[src/rtl/stepper_pkg.sv]
// Shared definitions for the stepper step generator.
//   step_state_t : motion profile phase (IDLE, ACCEL, CRUISE, DECEL)
//   DEF_CNT_W    : default width of step count and ramp counters
//   DEF_PER_W    : default width of period values in clk cycles
//   CLK_HZ       : system clock frequency the period values are scaled to
package stepper_pkg;

    localparam int unsigned DEF_CNT_W = 16;
    localparam int unsigned DEF_PER_W = 24;
    localparam int unsigned CLK_HZ    = 12_000_000;

    typedef enum logic [1:0] {
        IDLE   = 2'd0,
        ACCEL  = 2'd1,
        CRUISE = 2'd2,
        DECEL  = 2'd3
    } step_state_t;

endpackage

[src/rtl/stepper_step_generator_if.sv]
// Command/status bundle between the Nios-side register block and the
// stepper step generator.
//   master : register block (drives command fields, reads status/pulses)
//   slave  : step generator
// Signals:
//   start, dir_in, steps, start_period, min_period, accel_dec : move command
//   abort                                 : level stop request
//   step_out, direction                   : to the winding sequencer
//   busy, done, remaining                 : move status
interface stepper_step_generator_if
    import stepper_pkg::*;
#(
    parameter int CNT_W = DEF_CNT_W,
    parameter int PER_W = DEF_PER_W
);
    logic             start;
    logic             dir_in;
    logic [CNT_W-1:0] steps;
    logic [PER_W-1:0] start_period;
    logic [PER_W-1:0] min_period;
    logic [PER_W-1:0] accel_dec;
    logic             abort;
    logic             step_out;
    logic             direction;
    logic             busy;
    logic             done;
    logic [CNT_W-1:0] remaining;

    modport master (
        output start, dir_in, steps, start_period, min_period, accel_dec, abort,
        input  step_out, direction, busy, done, remaining
    );

    modport slave (
        input  start, dir_in, steps, start_period, min_period, accel_dec, abort,
        output step_out, direction, busy, done, remaining
    );

endinterface

[src/rtl/step_pulse_timer.sv]
// Period down-counter and step pulse stretcher.
//   clk, rst_n  : clock, asynchronous active-low reset
//   load        : load the counter with load_val (start of a move)
//   load_val    : first period minus one
//   run         : counter enabled (move active and more steps scheduled)
//   reload_val  : next period minus one, taken at a step boundary
//   boundary    : step boundary strobe (counter at zero while running)
//   step_out    : step pulse, high for PULSE_W cycles after each boundary
//   pulse_end   : last high cycle of the current step pulse
module step_pulse_timer #(
    parameter int PER_W   = 24,
    parameter int PULSE_W = 100
) (
    input  logic             clk,
    input  logic             rst_n,
    input  logic             load,
    input  logic [PER_W-1:0] load_val,
    input  logic             run,
    input  logic [PER_W-1:0] reload_val,
    output logic             boundary,
    output logic             step_out,
    output logic             pulse_end
);

    localparam int PW_W = (PULSE_W > 1) ? $clog2(PULSE_W) : 1;

    logic [PER_W-1:0] timer;
    logic [PW_W-1:0]  pulse_cnt;
    logic             pulse_q;

    assign boundary  = run && (timer == '0);
    assign pulse_end = pulse_q && (pulse_cnt == '0);
    assign step_out  = pulse_q;

    always_ff @(posedge clk or negedge rst_n) begin
        if (!rst_n) begin
            timer <= '0;
        end else if (load) begin
            timer <= load_val;
        end else if (boundary) begin
            timer <= reload_val;
        end else if (run) begin
            timer <= timer - 1'b1;
        end
    end

    // pulse_cnt holds the high cycles still owed after the current one
    always_ff @(posedge clk or negedge rst_n) begin
        if (!rst_n) begin
            pulse_q   <= 1'b0;
            pulse_cnt <= '0;
        end else if (boundary) begin
            pulse_q   <= 1'b1;
            pulse_cnt <= PW_W'(PULSE_W - 1);
        end else if (pulse_q) begin
            if (pulse_cnt == '0) begin
                pulse_q <= 1'b0;
            end else begin
                pulse_cnt <= pulse_cnt - 1'b1;
            end
        end
    end

endmodule

[src/rtl/stepper_step_generator.sv]
// Trapezoidal motion profile step generator for the unipolar stepper drive.
// Converts a move command into a train of PULSE_W-wide step pulses with an
// accelerate / cruise / decelerate period profile.
//   clk, rst_n : clock, asynchronous active-low reset
//   bus        : command/status bundle (slave side)
//                start/dir_in/steps/start_period/min_period/accel_dec in,
//                abort in, step_out/direction/busy/done/remaining out
module stepper_step_generator
    import stepper_pkg::*;
#(
    parameter int CNT_W   = DEF_CNT_W,
    parameter int PER_W   = DEF_PER_W,
    parameter int PULSE_W = 100
) (
    input  logic                     clk,
    input  logic                     rst_n,
    stepper_step_generator_if.slave  bus
);

    // Period may never drop below twice the pulse width so pulses never merge
    localparam logic [PER_W-1:0] PULSE_FLOOR = PER_W'(2 * PULSE_W);

    step_state_t      state, state_n;
    logic             stopping, stopping_n;
    logic [PER_W-1:0] period, period_n;
    logic [PER_W-1:0] pmin_q, pmin_n;
    logic [PER_W-1:0] pstart_q, pstart_n;
    logic [PER_W-1:0] dec_q, dec_n;
    logic [CNT_W-1:0] ramp_cnt, ramp_n;
    logic [CNT_W-1:0] remaining_q, remaining_n;
    logic             direction_q, direction_n;
    logic             done_q, done_n;

    logic [PER_W-1:0] pmin_in, pstart_in;
    logic [PER_W-1:0] accel_period, decel_period;
    logic [PER_W-1:0] load_val, reload_val;
    logic [CNT_W-1:0] ramp_inc, remaining_dec;
    logic             load, run, boundary, pulse_end, step_pulse;

    assign pmin_in   = (bus.min_period > PULSE_FLOOR) ? bus.min_period : PULSE_FLOOR;
    assign pstart_in = (bus.start_period > pmin_in) ? bus.start_period : pmin_in;

    // period always lies in [pmin_q, pstart_q], so these differences cannot wrap
    assign accel_period = ((period - pmin_q) > dec_q) ? (period - dec_q) : pmin_q;
    assign decel_period = ((pstart_q - period) > dec_q) ? (period + dec_q) : pstart_q;

    assign ramp_inc      = ramp_cnt + 1'b1;
    assign remaining_dec = remaining_q - 1'b1;

    // Once the last step has been scheduled the counter freezes until the
    // in-flight pulse has finished and the move is retired.
    assign run = (state != IDLE) && !stopping;

    step_pulse_timer #(
        .PER_W   (PER_W),
        .PULSE_W (PULSE_W)
    ) u_timer (
        .clk        (clk),
        .rst_n      (rst_n),
        .load       (load),
        .load_val   (load_val),
        .run        (run),
        .reload_val (reload_val),
        .boundary   (boundary),
        .step_out   (step_pulse),
        .pulse_end  (pulse_end)
    );

    always_ff @(posedge clk or negedge rst_n) begin
        if (!rst_n) begin
            state       <= IDLE;
            stopping    <= 1'b0;
            period      <= '0;
            pmin_q      <= '0;
            pstart_q    <= '0;
            dec_q       <= '0;
            ramp_cnt    <= '0;
            remaining_q <= '0;
            direction_q <= 1'b0;
            done_q      <= 1'b0;
        end else begin
            state       <= state_n;
            stopping    <= stopping_n;
            period      <= period_n;
            pmin_q      <= pmin_n;
            pstart_q    <= pstart_n;
            dec_q       <= dec_n;
            ramp_cnt    <= ramp_n;
            remaining_q <= remaining_n;
            direction_q <= direction_n;
            done_q      <= done_n;
        end
    end

    always_comb begin
        state_n     = state;
        stopping_n  = stopping;
        period_n    = period;
        pmin_n      = pmin_q;
        pstart_n    = pstart_q;
        dec_n       = dec_q;
        ramp_n      = ramp_cnt;
        remaining_n = remaining_q;
        direction_n = direction_q;
        done_n      = 1'b0;
        load        = 1'b0;
        load_val    = pstart_in - 1'b1;
        reload_val  = '0;

        case (state)
            IDLE: begin
                if (bus.start) begin
                    if (bus.steps != '0) begin
                        state_n     = ACCEL;
                        stopping_n  = 1'b0;
                        direction_n = bus.dir_in;
                        remaining_n = bus.steps;
                        period_n    = pstart_in;
                        pmin_n      = pmin_in;
                        pstart_n    = pstart_in;
                        dec_n       = bus.accel_dec;
                        ramp_n      = '0;
                        load        = 1'b1;
                    end else begin
                        remaining_n = '0;
                        done_n      = 1'b1;
                    end
                end
            end
            default: begin
                if (stopping) begin
                    if (pulse_end) begin
                        state_n    = IDLE;
                        stopping_n = 1'b0;
                        done_n     = 1'b1;
                    end
                end else if (boundary) begin
                    // The step rising at this boundary is always issued;
                    // abort or the last step only prevents further ones.
                    remaining_n = remaining_dec;
                    if ((remaining_dec == '0) || bus.abort) begin
                        stopping_n = 1'b1;
                    end
                    case (state)
                        ACCEL: begin
                            period_n = accel_period;
                            ramp_n   = ramp_inc;
                            if (remaining_dec <= ramp_inc) begin
                                state_n = DECEL;
                            end else if (accel_period == pmin_q) begin
                                state_n = CRUISE;
                            end
                        end
                        CRUISE: begin
                            if (remaining_dec <= ramp_cnt) begin
                                state_n = DECEL;
                            end
                        end
                        DECEL: begin
                            period_n = decel_period;
                            if (ramp_cnt != '0) begin
                                ramp_n = ramp_cnt - 1'b1;
                            end
                        end
                        default: begin
                        end
                    endcase
                end
            end
        endcase

        reload_val = period_n - 1'b1;
    end

    assign bus.step_out  = step_pulse;
    assign bus.direction = direction_q;
    assign bus.busy      = (state != IDLE);
    assign bus.done      = done_q;
    assign bus.remaining = remaining_q;

endmodule
[src/flat_wrapper.sv]
// flat-port wrapper written by rule: the top's interface ports become plain ports
module stepper_step_generator_flat import stepper_pkg::*;
#(
    parameter int CNT_W   = DEF_CNT_W,
    parameter int PER_W   = DEF_PER_W,
    parameter int PULSE_W = 100
)
  (clk, rst_n, bus_start, bus_dir_in, bus_steps, bus_start_period, bus_min_period, bus_accel_dec, bus_abort, bus_step_out, bus_direction, bus_busy, bus_done, bus_remaining);
  stepper_step_generator_if #(.CNT_W(CNT_W), .PER_W(PER_W)) bus_i ();
  input  logic clk;
  input  logic rst_n;
  input wire logic [$bits(bus_i.start)-1:0] bus_start;
  input wire logic [$bits(bus_i.dir_in)-1:0] bus_dir_in;
  input wire logic [$bits(bus_i.steps)-1:0] bus_steps;
  input wire logic [$bits(bus_i.start_period)-1:0] bus_start_period;
  input wire logic [$bits(bus_i.min_period)-1:0] bus_min_period;
  input wire logic [$bits(bus_i.accel_dec)-1:0] bus_accel_dec;
  input wire logic [$bits(bus_i.abort)-1:0] bus_abort;
  output wire logic [$bits(bus_i.step_out)-1:0] bus_step_out;
  output wire logic [$bits(bus_i.direction)-1:0] bus_direction;
  output wire logic [$bits(bus_i.busy)-1:0] bus_busy;
  output wire logic [$bits(bus_i.done)-1:0] bus_done;
  output wire logic [$bits(bus_i.remaining)-1:0] bus_remaining;
  assign bus_i.start = bus_start;
  assign bus_i.dir_in = bus_dir_in;
  assign bus_i.steps = bus_steps;
  assign bus_i.start_period = bus_start_period;
  assign bus_i.min_period = bus_min_period;
  assign bus_i.accel_dec = bus_accel_dec;
  assign bus_i.abort = bus_abort;
  assign bus_step_out = bus_i.step_out;
  assign bus_direction = bus_i.direction;
  assign bus_busy = bus_i.busy;
  assign bus_done = bus_i.done;
  assign bus_remaining = bus_i.remaining;
  stepper_step_generator #(.CNT_W(CNT_W), .PER_W(PER_W), .PULSE_W(PULSE_W)) u_core (.clk(clk), .rst_n(rst_n), .bus(bus_i));
endmodule
[config.mk]
export PLATFORM = asap7
export DESIGN_NAME = stepper_step_generator_flat
export DESIGN_NICKNAME = d
export VERILOG_FILES = /design/src/rtl/stepper_pkg.sv /design/src/rtl/stepper_step_generator_if.sv /design/src/rtl/step_pulse_timer.sv /design/src/rtl/stepper_step_generator.sv /design/src/flat_wrapper.sv
export SDC_FILE = /design/constraint.sdc
export NUM_CORES = 1
export LEC_CHECK = 0
export BUFFER_PORTS_ARGS = -buffer_cell BUFx2_ASAP7_75t_R
export CORE_UTILIZATION = 43
export CORNER = TC
export DETAILED_ROUTE_END_ITERATION = 16
export GPL_ROUTABILITY_DRIVEN = 0
export SLEW_MARGIN = 20
export SYNTH_ARGS = -nofsm -noshare
export SYNTH_HDL_FRONTEND = slang
export SYNTH_HIERARCHICAL = 1
export SYNTH_MINIMUM_KEEP_SIZE = 0
export SYNTH_SLANG_ARGS = --single-unit
[constraint.sdc]
# times in ps, capacitances in fF
create_clock -name clk -period 1510 [get_ports clk]
set_input_delay 151 -clock clk [delete_from_list [all_inputs] [get_ports clk]]
set_output_delay 151 -clock clk [all_outputs]
set_load 0.5 [all_outputs]
==> reports/summary.txt, run 1 <==
Status: completed
Avg Inst Size Synth: 0.123 um2
Max-slew headroom: 0.0354
Post_cts resized: 0
Synth Flop Type: DFFASRHQNx1
Worst-path clk slew: 14 ps
First-pass GRT wire length: 13.9 mm
Vias post-DR: 26963
GR Overflow Total: 0
H-Tree Depth: 4
CTS root buffer: BUFx8
Die H: 29.6 um
Ratio of cells with drive above 1 in the final layout: 0.392
Post-CTS Repair Setup Buffers: 0
WP data arrival: 1170 ps
Io pins: 113
Crit-path max FO: 34
FF+latch count, synth: 165
Fin crit share: 0.733
Worst Path Class, Setup: reg2reg
Commonest cells after routing, fill and taps aside: 231 x AO21x1, 223 x XNOR2x2, 209 x INVx1
Endpoint class of the critical path: register
# clock sinks: 165
Number of max-cap violations: 0
Crit path cell chain: AND2x2, INVx1, AND2x2, AND3x1, NAND2x1, OR3x1, INVx1, NAND2x1, NOR2x1, AO21x1, OA22x2, OA31x2, OA31x2, AND4x1, AND5x2, AND4x1, XNOR2x1, AND2x2, AND5x1, AO21x1, AO221x1
Routed vias/inst: 8.81
Area growth, synth to finish: 5.71%
Largest net degree at the start of global routing: 91
I/O Buffers: 112
Post-DP HPWL: 7.66 mm
Clk buf depth: 2
Die area: 873 um2
Die Width: 29.6 um
CTS tree: built
Hold Crit Start: u_core/ramp_cnt[15]
Routed wl M4: 886 um
Vias in the first global route: 23308
Final min period: 1107 ps
WL M2: 3.56 mm
Maximum clock rate: 903 MHz
RSZ-0062 raised after global routing: no
Sum Neg Setup Slack: 0 ps
Critical path required time: 1572 ps
Total CTS buffers: 17
CP startpoint kind: register
CP peak stage delay: 109 ps
Pre-antenna DRT Iters: 4
Core Rows: 101
Crit. Startpoint: u_core/state[0]
DRC viols: 0
Post-Synthesis Cell Area: 326 um2
Post-detailed-route count of antenna-violating nets: 0
Mapped Cells: 2646
Final hold vios: 0
Core Region: 750 um2
Crit path buf inv count: 2
Setup-failing EPs final: 0
Slowest cell on crit path: DFFASRHQNx1
Routed wire per std cell: 3.15 um
# nets final: 2896
Final Max Tran Viols: 0
Yosys warning count: 34
Synth unique cells: 56
Pin slew with the least headroom to its limit: 309 ps
Worst min-delay path class: reg2reg
Diode count: 0
Most common cell after layout, fill and taps aside: AO21x1
GRT Overall Usage: 0.130
Routed WL: 9.65 mm
M3 wire length: 4.98 mm
Reg-to-Reg Start: u_core/state[0]
Async SR Flop Fraction: 1.00
CP delay by family, top: simple AND/OR/NAND/NOR gates
Iter 0 DRT Violations: 704
Starting Density: 0.435
Hold Buf Count CTS: 0
Sequential element share of the synthesized area: 0.192
Final Skew: 10.6 ps
Worst path most repeated cell: AND2x2
Clock Latency Late Sink: 90 ps
[flip-flops by register name (all words and copies together), names as in the netlist]
| name | cells |
|---|---|
| u_core/u_timer/step_out | 1 |
| u_core/bus.direction | 1 |
| u_core/state | 2 |
| u_core/bus.done | 1 |
| u_core/u_timer/pulse_cnt | 7 |
| u_core/dec_q | 24 |
| u_core/ramp_cnt | 16 |
| u_core/bus.remaining | 16 |
| u_core/pmin_q | 24 |
| u_core/pstart_q | 24 |
| u_core/period | 24 |
| u_core/stopping | 1 |
| u_core/u_timer/timer | 24 |
[final timing paths]
kind	end	slack, ps	cells after the start
max	u_core/u_timer/timer[23]	403	21
max reg2reg	u_core/u_timer/timer[23]	403	21
max in group asynchronous	u_core/dec_q[19]	1204	2
min	u_core/ramp_cnt[15]	69	1
min in group asynchronous	u_core/bus.remaining[10]	77	1
min reg2reg	u_core/ramp_cnt[15]	69	1
[cell families (layout without fill, tap and decap cells)]
group / count (synthesis) / after routing / synth area share
flops: 165 / 165 / 0.192
fa+ha+maj: 80 / 80 / 0.0339
xor+xnor: 285 / 285 / 0.140
compound gates: 821 / 821 / 0.302
buf+inv: 371 / 369 / 0.0671
other cells: 2 / 165 / 0.000268
simple gates: 922 / 922 / 0.264
[layout make-up]
cell class                      count  area [um2]
Clock buffer                       23        6.24
Clock inverter                      8        1.17
Fill cell                        3976         404
Inverter                          220        9.84
Multi-Input combinational cell   2108         242
Sequential cell                   165        62.5
Tap cell                          253        7.38
Tie cell                          165        7.22
Timing Repair Buffer              118        8.79
[stage by stage]
step | std cells | setup slack (ps) | utilization | area (um2) | hold WS (ps)
6_report | 3060 | 403 | 0.460 | 345 | 69.4
5_1_grt | 3060 | 371 | 0.460 | 345 | 70.0
4_1_cts | 3060 | 428 | 0.460 | 345 | 68.7
3_5_place_dp | 3029 | 429 | 0.450 | 338 | 69.0
3_3_place_gp | 3029 | 448 | 0.450 | 338 | 68.4
2_1_floorplan | 2809 | 631 | - | 334 | 61.0
[synthesized netlist by cell type (6+ instances only)]
| master | instances | area (um2) |
|---|---|---|
| BUFx3 | 15 | 1.31 |
| OAI22x1 | 9 | 1.31 |
| AOI22x1 | 14 | 2.04 |
| OR4x1 | 32 | 3.27 |
| INVx2 | 7 | 0.408 |
| OAI21x1 | 44 | 5.13 |
| MAJx2 | 72 | 9.45 |
| NOR2x1 | 81 | 7.09 |
| AO31x2 | 13 | 3.03 |
| XNOR2x1 | 9 | 1.57 |
| NOR3x1 | 8 | 1.28 |
| OA211x2 | 81 | 9.45 |
| AO22x1 | 49 | 6.43 |
| OA31x2 | 18 | 3.94 |
| XOR2x2 | 52 | 8.34 |
| AO21x1 | 231 | 20.2 |
| NAND3x1 | 20 | 3.21 |
| AND5x1 | 18 | 2.10 |
| AO222x2 | 6 | 1.05 |
| AOI21x1 | 42 | 4.90 |
| AND4x1 | 61 | 6.23 |
| AND3x1 | 161 | 14.1 |
| FAx1 | 8 | 1.63 |
| BUFx2 | 124 | 9.04 |
| AND2x2 | 193 | 16.9 |
| AO32x1 | 29 | 3.38 |
| OA22x2 | 22 | 3.21 |
| OA221x2 | 6 | 1.40 |
| INVx1 | 210 | 9.19 |
| OR2x2 | 67 | 5.86 |
| OA21x2 | 149 | 15.2 |
| DFFASRHQNx1 | 165 | 62.5 |
| AO211x2 | 14 | 3.27 |
| OR5x1 | 17 | 1.98 |
| AOI211x1 | 21 | 3.67 |
| AOI221x1 | 8 | 1.63 |
| XNOR2x2 | 223 | 35.8 |
| NAND2x1 | 160 | 14.0 |
| BUFx6f | 7 | 1.02 |
| OR3x1 | 90 | 7.87 |
| AO221x1 | 54 | 7.87 |
[layer usage]
metal | track usage | share of wire
M2 | 0.297 | 0.37
M3 | 0.279 | 0.52
M4 | 0.0233 | 0.092
M5 | 0.0286 | 0.024
M6 | 0 | 0
M7 | 0 | 0
Power of run 1 is not shown: default switching activity piles up to over one toggle a cycle in this logic, so the estimate is an artifact.
==> run 2: changes to the inputs <==
--- a/config.mk
+++ b/config.mk
@@ -5,6 +5,7 @@
 export SDC_FILE = /design/constraint.sdc
 export NUM_CORES = 1
 export LEC_CHECK = 0
+export ABC_AREA = 1
 export BUFFER_PORTS_ARGS = -buffer_cell BUFx2_ASAP7_75t_R
 export CORE_UTILIZATION = 43
 export CORNER = TC
==> constraint.sdc (replaced) <==
# times in ps, capacitances in fF
create_clock -name clk -period 1150 [get_ports clk]
set_input_delay 115 -clock clk [delete_from_list [all_inputs] [get_ports clk]]
set_output_delay 115 -clock clk [all_outputs]
set_load 0.5 [all_outputs]
==> run 2 against run 1 <==
  * Fmax grew 16%
  * Synthesized cell count grew 20%
  * Synthesized area grew 8.6%
  * Non-clock buffer count grew 13
  * Via count shrank 1.2%
  * Highest routed layer unchanged
  * Hold slack lost 37 ps
  * Clock skew grew 4.0 ps
  * Largest cell class unchanged
  * Sequential share of layout area shrank 1.5 points
  * Utilization shrank 0.33 points
  * Register-to-register slack lost 210 ps
  * Die area grew 8.0%
  * Global-route usage shrank 1.6 points
==> reports/summary.txt, run 2 <==
Fin crit share: 0.833 (was 0.733)
Status: completed (unchanged)
# nets final: 3463 (was 2896)
Area share of the largest cell type after synthesis: 0.176 (was 0.192)
CTS root buffer: BUFx8 (unchanged)
Pre-antenna DRT Iters: 4 (unchanged)
Routed wl M4: 660 um (was 886 um)
Routed WL: 8.90 mm (was 9.65 mm)
WL M2: 3.90 mm (was 3.56 mm)
First-pass GRT wire length: 13.2 mm (was 13.9 mm)
Routed wire per std cell: 2.45 um (was 3.15 um)
Async SR Flop Fraction: 1.00 (unchanged)
Post_cts resized: 0 (unchanged)
Most frequent cell after synthesis: NOR2x1 (was AO21x1)
Clock Latency Late Sink: 92 ps (was 90 ps)
RSZ-0062 raised after global routing: no (unchanged)
# clock sinks: 165 (unchanged)
GR Overflow Total: 0 (unchanged)
Worst path most repeated cell: OAI21x1 (was AND2x2)
Top cells by area, synth: DFFASRHQNx1 18%, NOR2x1 12%, NAND2x1 9.5% (was DFFASRHQNx1 19%, XNOR2x2 11%, AO21x1 6.2%)
Most common cell after layout, fill and taps aside: NOR2x1 (was AO21x1)
Final Max Tran Viols: 0 (unchanged)
Max-slew headroom: 0.318 (was 0.0354)
Worst-path clk slew: 15 ps (was 14 ps)
I/O Buffers: 112 (unchanged)
Area growth, synth to finish: 5.78% (was 5.71%)
Post-detailed-route count of antenna-violating nets: 0 (unchanged)
Core Region: 821 um2 (was 750 um2)
Starting Density: 0.432 (was 0.435)
Post-DP HPWL: 7.52 mm (was 7.66 mm)
Critical path required time: 1213 ps (was 1572 ps)
Yosys warning count: 34 (unchanged)
Pin slew with the least headroom to its limit: 218 ps (was 309 ps)
Final hold vios: 0 (unchanged)
CTS tree: built (unchanged)
Avg Inst Size Synth: 0.112 um2 (was 0.123 um2)
Clk buf depth: 2 (unchanged)
Worst Reg2Reg Path Length in Cells: 30 (was 21)
H-Tree Depth: 4 (unchanged)
Io pins: 113 (unchanged)
Post-Synthesis Cell Area: 355 um2 (was 326 um2)
Final Skew: 14.6 ps (was 10.6 ps)
Total CTS buffers: 17 (unchanged)
CP startpoint kind: register (unchanged)
Hold Buf Count CTS: 0 (unchanged)
Die Width: 30.7 um (was 29.6 um)
M3 wire length: 4.22 mm (was 4.98 mm)
Worst Path Class, Setup: reg2reg (unchanged)
Setup-failing EPs final: 0 (unchanged)
Sequential element share of the synthesized area: 0.176 (was 0.192)
Commonest cells after routing, fill and taps aside: 475 x NOR2x1, 465 x INVx1, 385 x NAND2x1 (was 231 x AO21x1, 223 x XNOR2x2, 209 x INVx1)
Vias post-DR: 26649 (was 26963)
Slowest cell on crit path: DFFASRHQNx1 (unchanged)
Sum Neg Setup Slack: 0 ps (unchanged)
Worst min-delay path class: in2async (was reg2reg)
Reg2reg setup slack: 192 ps (was 403 ps)
CP peak stage delay: 108 ps (was 109 ps)
Maximum clock rate: 1040 MHz (was 903 MHz)
Die area: 944 um2 (was 873 um2)
WP data arrival: 1021 ps (was 1170 ps)
DRC viols: 0 (unchanged)
Iter 0 DRT Violations: 392 (was 704)
Synth unique cells: 50 (was 56)
Final min period: 958 ps (was 1107 ps)
Largest net degree at the start of global routing: 79 (was 91)
FF+latch count, synth: 165 (unchanged)
Endpoint class of the critical path: register (unchanged)
Diode count: 0 (unchanged)
Die H: 30.7 um (was 29.6 um)
Routed vias/inst: 7.32 (was 8.81)
Commonest cells post-synth: 475 x NOR2x1, 465 x INVx1, 385 x NAND2x1, 261 x OAI21x1, 214 x AO21x1 (was 231 x AO21x1, 223 x XNOR2x2, 210 x INVx1, 193 x AND2x2, 165 x DFFASRHQNx1)
Core Rows: 106 (was 101)
Post-CTS Repair Setup Buffers: 0 (unchanged)
Crit-path max FO: 29 (was 34)
Number of fill cells: 4673 (was 3976)
Synth Flop Type: DFFASRHQNx1 (unchanged)
GRT Overall Usage: 0.114 (was 0.130)
Number of max-cap violations: 0 (unchanged)
Mapped Cells: 3170 (was 2646)
Biggest area consumer among synthesized cells: DFFASRHQNx1 (unchanged)
Ratio of cells with drive above 1 in the final layout: 0.208 (was 0.392)
Vias in the first global route: 23235 (was 23308)
run 2: cell count changes after synthesis, sizes merged, moves of 50 or more:
cell,previous run,this run
XOR2,53,190
AND2,197,129
NAND2,160,413
INV,220,490
AND4,64,14
AND3,162,86
OA211,81,2
OA21,149,56
OAI21,44,261
OR2,67,11
NOR2,82,491
MAJ,72,14
XNOR2,232,68
AOI21,42,207
run 2: kinds of logic after synthesis:
family | after synthesis | synth area share
xor+xnor | 258 | 0.117
compound gates | 816 | 0.254
other cells | 2 | 0.000247
flops | 165 | 0.176
fa+ha+maj | 22 | 0.00979
buf+inv | 611 | 0.0953
simple gates | 1296 | 0.347
run 2: per-layer routing:
metal	vias up	GRT usage	share of wire
M1	10325	-	-
M2	14957	0.295	0.44
M3	1259	0.222	0.47
M4	108	0.0225	0.074
M5	0	0.0151	0.014
M6	0	0	0
M7	-	0	0
run 2: path summary, 6_finish.rpt:
| path | start | end |
|---|---|---|
| min reg2reg | u_core/bus.remaining[10] | u_core/bus.remaining[10] |
| min in group clk | bus_accel_dec[19] | u_core/dec_q[19] |
| max in group asynchronous | rst_n | u_core/pmin_q[8] |
| max | u_core/period[1] | u_core/u_timer/timer[20] |
| max reg2reg | u_core/period[1] | u_core/u_timer/timer[20] |
| min | rst_n | u_core/dec_q[17] |
run 2: critical path, delay by kind of cell, from the launching register on:
family / cells / cell delay (ps)
fa+ha+maj: 1 / 52
buf+inv: 4 / 158
flops: 1 / 108
simple gates: 14 / 349
compound gates: 11 / 246
run 2: area by class of cell:
cell class / count / area (um2) / share of cell area
multi-input combinational: 2392 / 258 / 0.688
tap: 266 / 7.76 / 0.0207
clock inverter: 9 / 0.816 / 0.00218
timing repair buffer: 131 / 10.5 / 0.0280
clock buffer: 22 / 6.17 / 0.0164
tie: 165 / 7.22 / 0.0192
inverter: 490 / 21.9 / 0.0584
sequential: 165 / 62.5 / 0.167
run 2: metrics by stage:
step | hold slack [ps] | worst slack [ps] | instances | utilization | area, um2
CTS | 30.9 | 196 | 3639 | 0.457 | 375
floorplan | 54.8 | 362 | 3333 | - | 362
global placement | 55.9 | 215 | 3606 | 0.448 | 367
detailed placement | 56.4 | 206 | 3608 | 0.448 | 368
global route | 29.3 | 158 | 3640 | 0.457 | 375
finish | 32.5 | 192 | 3640 | 0.457 | 375
Power of run 2 is left out for the same reason.
==> run 3: changes to the inputs <==
==> constraint.sdc (replaced) <==
# times in ps, capacitances in fF
create_clock -name clk -period 900 [get_ports clk]
set_input_delay 90 -clock clk [delete_from_list [all_inputs] [get_ports clk]]
set_output_delay 90 -clock clk [all_outputs]
set_load 0.5 [all_outputs]
==> run 3 against run 2 <==
  * Die area unchanged
  * Via count grew 0.38%
  * Clock skew down 1.9 ps
  * Final cell count increased by 0.88%
  * Sequential cell count stayed put
  * Hold slack got worse by 19 ps
==> reports/summary.txt, run 3 (synthesis results as in run 2) <==
Number of max-cap violations: 0 (unchanged)
Placed Cells: 3633 (was 3608)
Sequential cell area: 62.5 um2 (unchanged)
CP startpoint kind: register (unchanged)
M3 wire length: 4.26 mm (was 4.22 mm)
Die H: 30.7 um (unchanged)
Worst Reg2Reg Path Length in Cells: 30 (unchanged)
Worst min-delay path class: in2async (unchanged)
Post-route insts no fill: 3672 (was 3640)
Fin crit share: 0.960 (was 0.833)
Pin slew with the least headroom to its limit: 277 ps (was 218 ps)
Status: completed (unchanged)
Ratio of cells with drive above 1 in the final layout: 0.216 (was 0.208)
Slowest cell on crit path: DFFASRHQNx1 (unchanged)
Max-slew headroom: 0.134 (was 0.318)
Number of fill cells: 4643 (was 4673)
Diode count: 0 (unchanged)
Iter 0 DRT Violations: 464 (was 392)
CTS root buffer: BUFx8 (unchanged)
Final hold vios: 0 (unchanged)
Final min period: 864 ps (was 958 ps)
Total CTS buffers: 17 (unchanged)
Final Instance Area: 380 um2 (was 375 um2)
Routed WL: 9.08 mm (was 8.90 mm)
I/O Buffers: 112 (unchanged)
RSZ-0062 raised after global routing: no (unchanged)
Final Max Tran Viols: 0 (unchanged)
# clock sinks: 165 (unchanged)
Sum Neg Setup Slack: 0 ps (unchanged)
Worst-path clk slew: 16 ps (was 15 ps)
CTS tree: built (unchanged)
Die area: 944 um2 (unchanged)
First-pass GRT wire length: 13.4 mm (was 13.2 mm)
Reg2reg setup slack: 36 ps (was 192 ps)
Starting Density: 0.432 (unchanged)
Vias in the first global route: 23362 (was 23235)
# nets final: 3494 (was 3463)
Final Skew: 12.7 ps (was 14.6 ps)
Vias post-DR: 26751 (was 26649)
Core Util, Final: 0.463 (was 0.457)
Reg-to-Reg Start: u_core/pmin_q[5] (was u_core/period[1])
Core Rows: 106 (unchanged)
Clock Latency Late Sink: 90 ps (was 92 ps)
Setup-failing EPs final: 0 (unchanged)
Core Region: 821 um2 (unchanged)
Multi-input gate area in the final layout: 258 um2 (about the same)
Endpoint class of the critical path: register (unchanged)
Routed vias/inst: 7.29 (was 7.32)
Routed wl M4: 685 um (was 660 um)
Critical path required time: 963 ps (was 1213 ps)
H-Tree Depth: 4 (unchanged)
Worst Path Class, Setup: reg2reg (unchanged)
Crit. Startpoint: u_core/pmin_q[5] (was u_core/period[1])
GR Overflow Total: 0 (unchanged)
Pre-antenna DRT Iters: 4 (unchanged)
GRT Overall Usage: 0.116 (was 0.114)
CP peak stage delay: 95 ps (was 108 ps)
Most common cell after layout, fill and taps aside: NOR2x1 (unchanged)
Clk buf depth: 2 (unchanged)
Die Width: 30.7 um (unchanged)
WL M2: 4.04 mm (was 3.90 mm)
Commonest cells after routing, fill and taps aside: 475 x NOR2x1, 465 x INVx1, 385 x NAND2x1 (unchanged)
Post-DP HPWL: 7.65 mm (was 7.52 mm)
Crit-path max FO: 30 (was 29)
Io pins: 113 (unchanged)
Reg2reg end: u_core/u_timer/timer[20] (unchanged)
Area growth, synth to finish: 7.16% (was 5.78%)
Largest net degree at the start of global routing: 115 (was 79)
WP data arrival: 927 ps (was 1021 ps)
Maximum clock rate: 1160 MHz (was 1040 MHz)
End of the critical path: u_core/u_timer/timer[20] (unchanged)
Routed wire per std cell: 2.47 um (was 2.45 um)
Post-detailed-route count of antenna-violating nets: 0 (unchanged)
DRC viols: 0 (unchanged)
Placed inst area: 370 um2 (was 368 um2)
-- run 3: changes by cell type in the layout (fill, tap and decap cells not counted), sizes merged --
cell,change
INV,-3
CKINVDC,+7
BUF,+28
-- run 3: final cells by class --
class / count / share of cell area
tap: 266 / 0.0204
multi-input combinational: 2392 / 0.680
clock inverter: 13 / 0.00787
tie: 165 / 0.0190
clock buffer: 19 / 0.0149
sequential: 165 / 0.165
inverter: 490 / 0.0577
timing repair buffer: 162 / 0.0359
-- run 3: per-stage QoR --
stage               hold slack [ps]  worst slack, ps
floorplan                      54.8              112
global placement               56.2             46.8
detailed placement             56.9             24.4
CTS                            10.6             22.5
global route                   8.27             3.06
finish                         13.2             36.4
-- run 3: worst max-delay path: cells and delay by family (launching register included) --
family | cells | cell delay [ps]
simple gates | 14 | 351
flops | 1 | 95
buf+inv | 4 | 101
compound gates | 12 | 267
-- run 3: what timing repair did --
action,in CTS,in global routing
resized for setup,0,1
setup endpoints to repair,0,1
setup buffers,0,6
hold buffers,0,0
-- run 3: routing by layer --
metal  share of wire  global-route usage  vias to the layer above
M1                 -                   -                    10387
M2              0.44               0.306                    15046
M3              0.47               0.223                     1226
M4             0.075              0.0237                       92
M5             0.011              0.0137                        0
M6                 0                   0                        0
M7                 0                   0                        -
-- run 3: worst min path at each step --
stage	start	endpoint	cells past startpoint	slack, ps
6_report	rst_n	u_core/dec_q[19]	1	13
2_1_floorplan	u_core/bus.remaining[10]	u_core/bus.remaining[10]	1	55
3_3_place_gp	u_core/bus.remaining[10]	u_core/bus.remaining[10]	1	56
5_1_grt	rst_n	u_core/dec_q[19]	1	8
3_5_place_dp	u_core/bus.remaining[6]	u_core/bus.remaining[6]	1	57
4_1_cts	bus_dir_in	u_core/bus.direction	2	11
Power of run 3 is left out for the same reason.
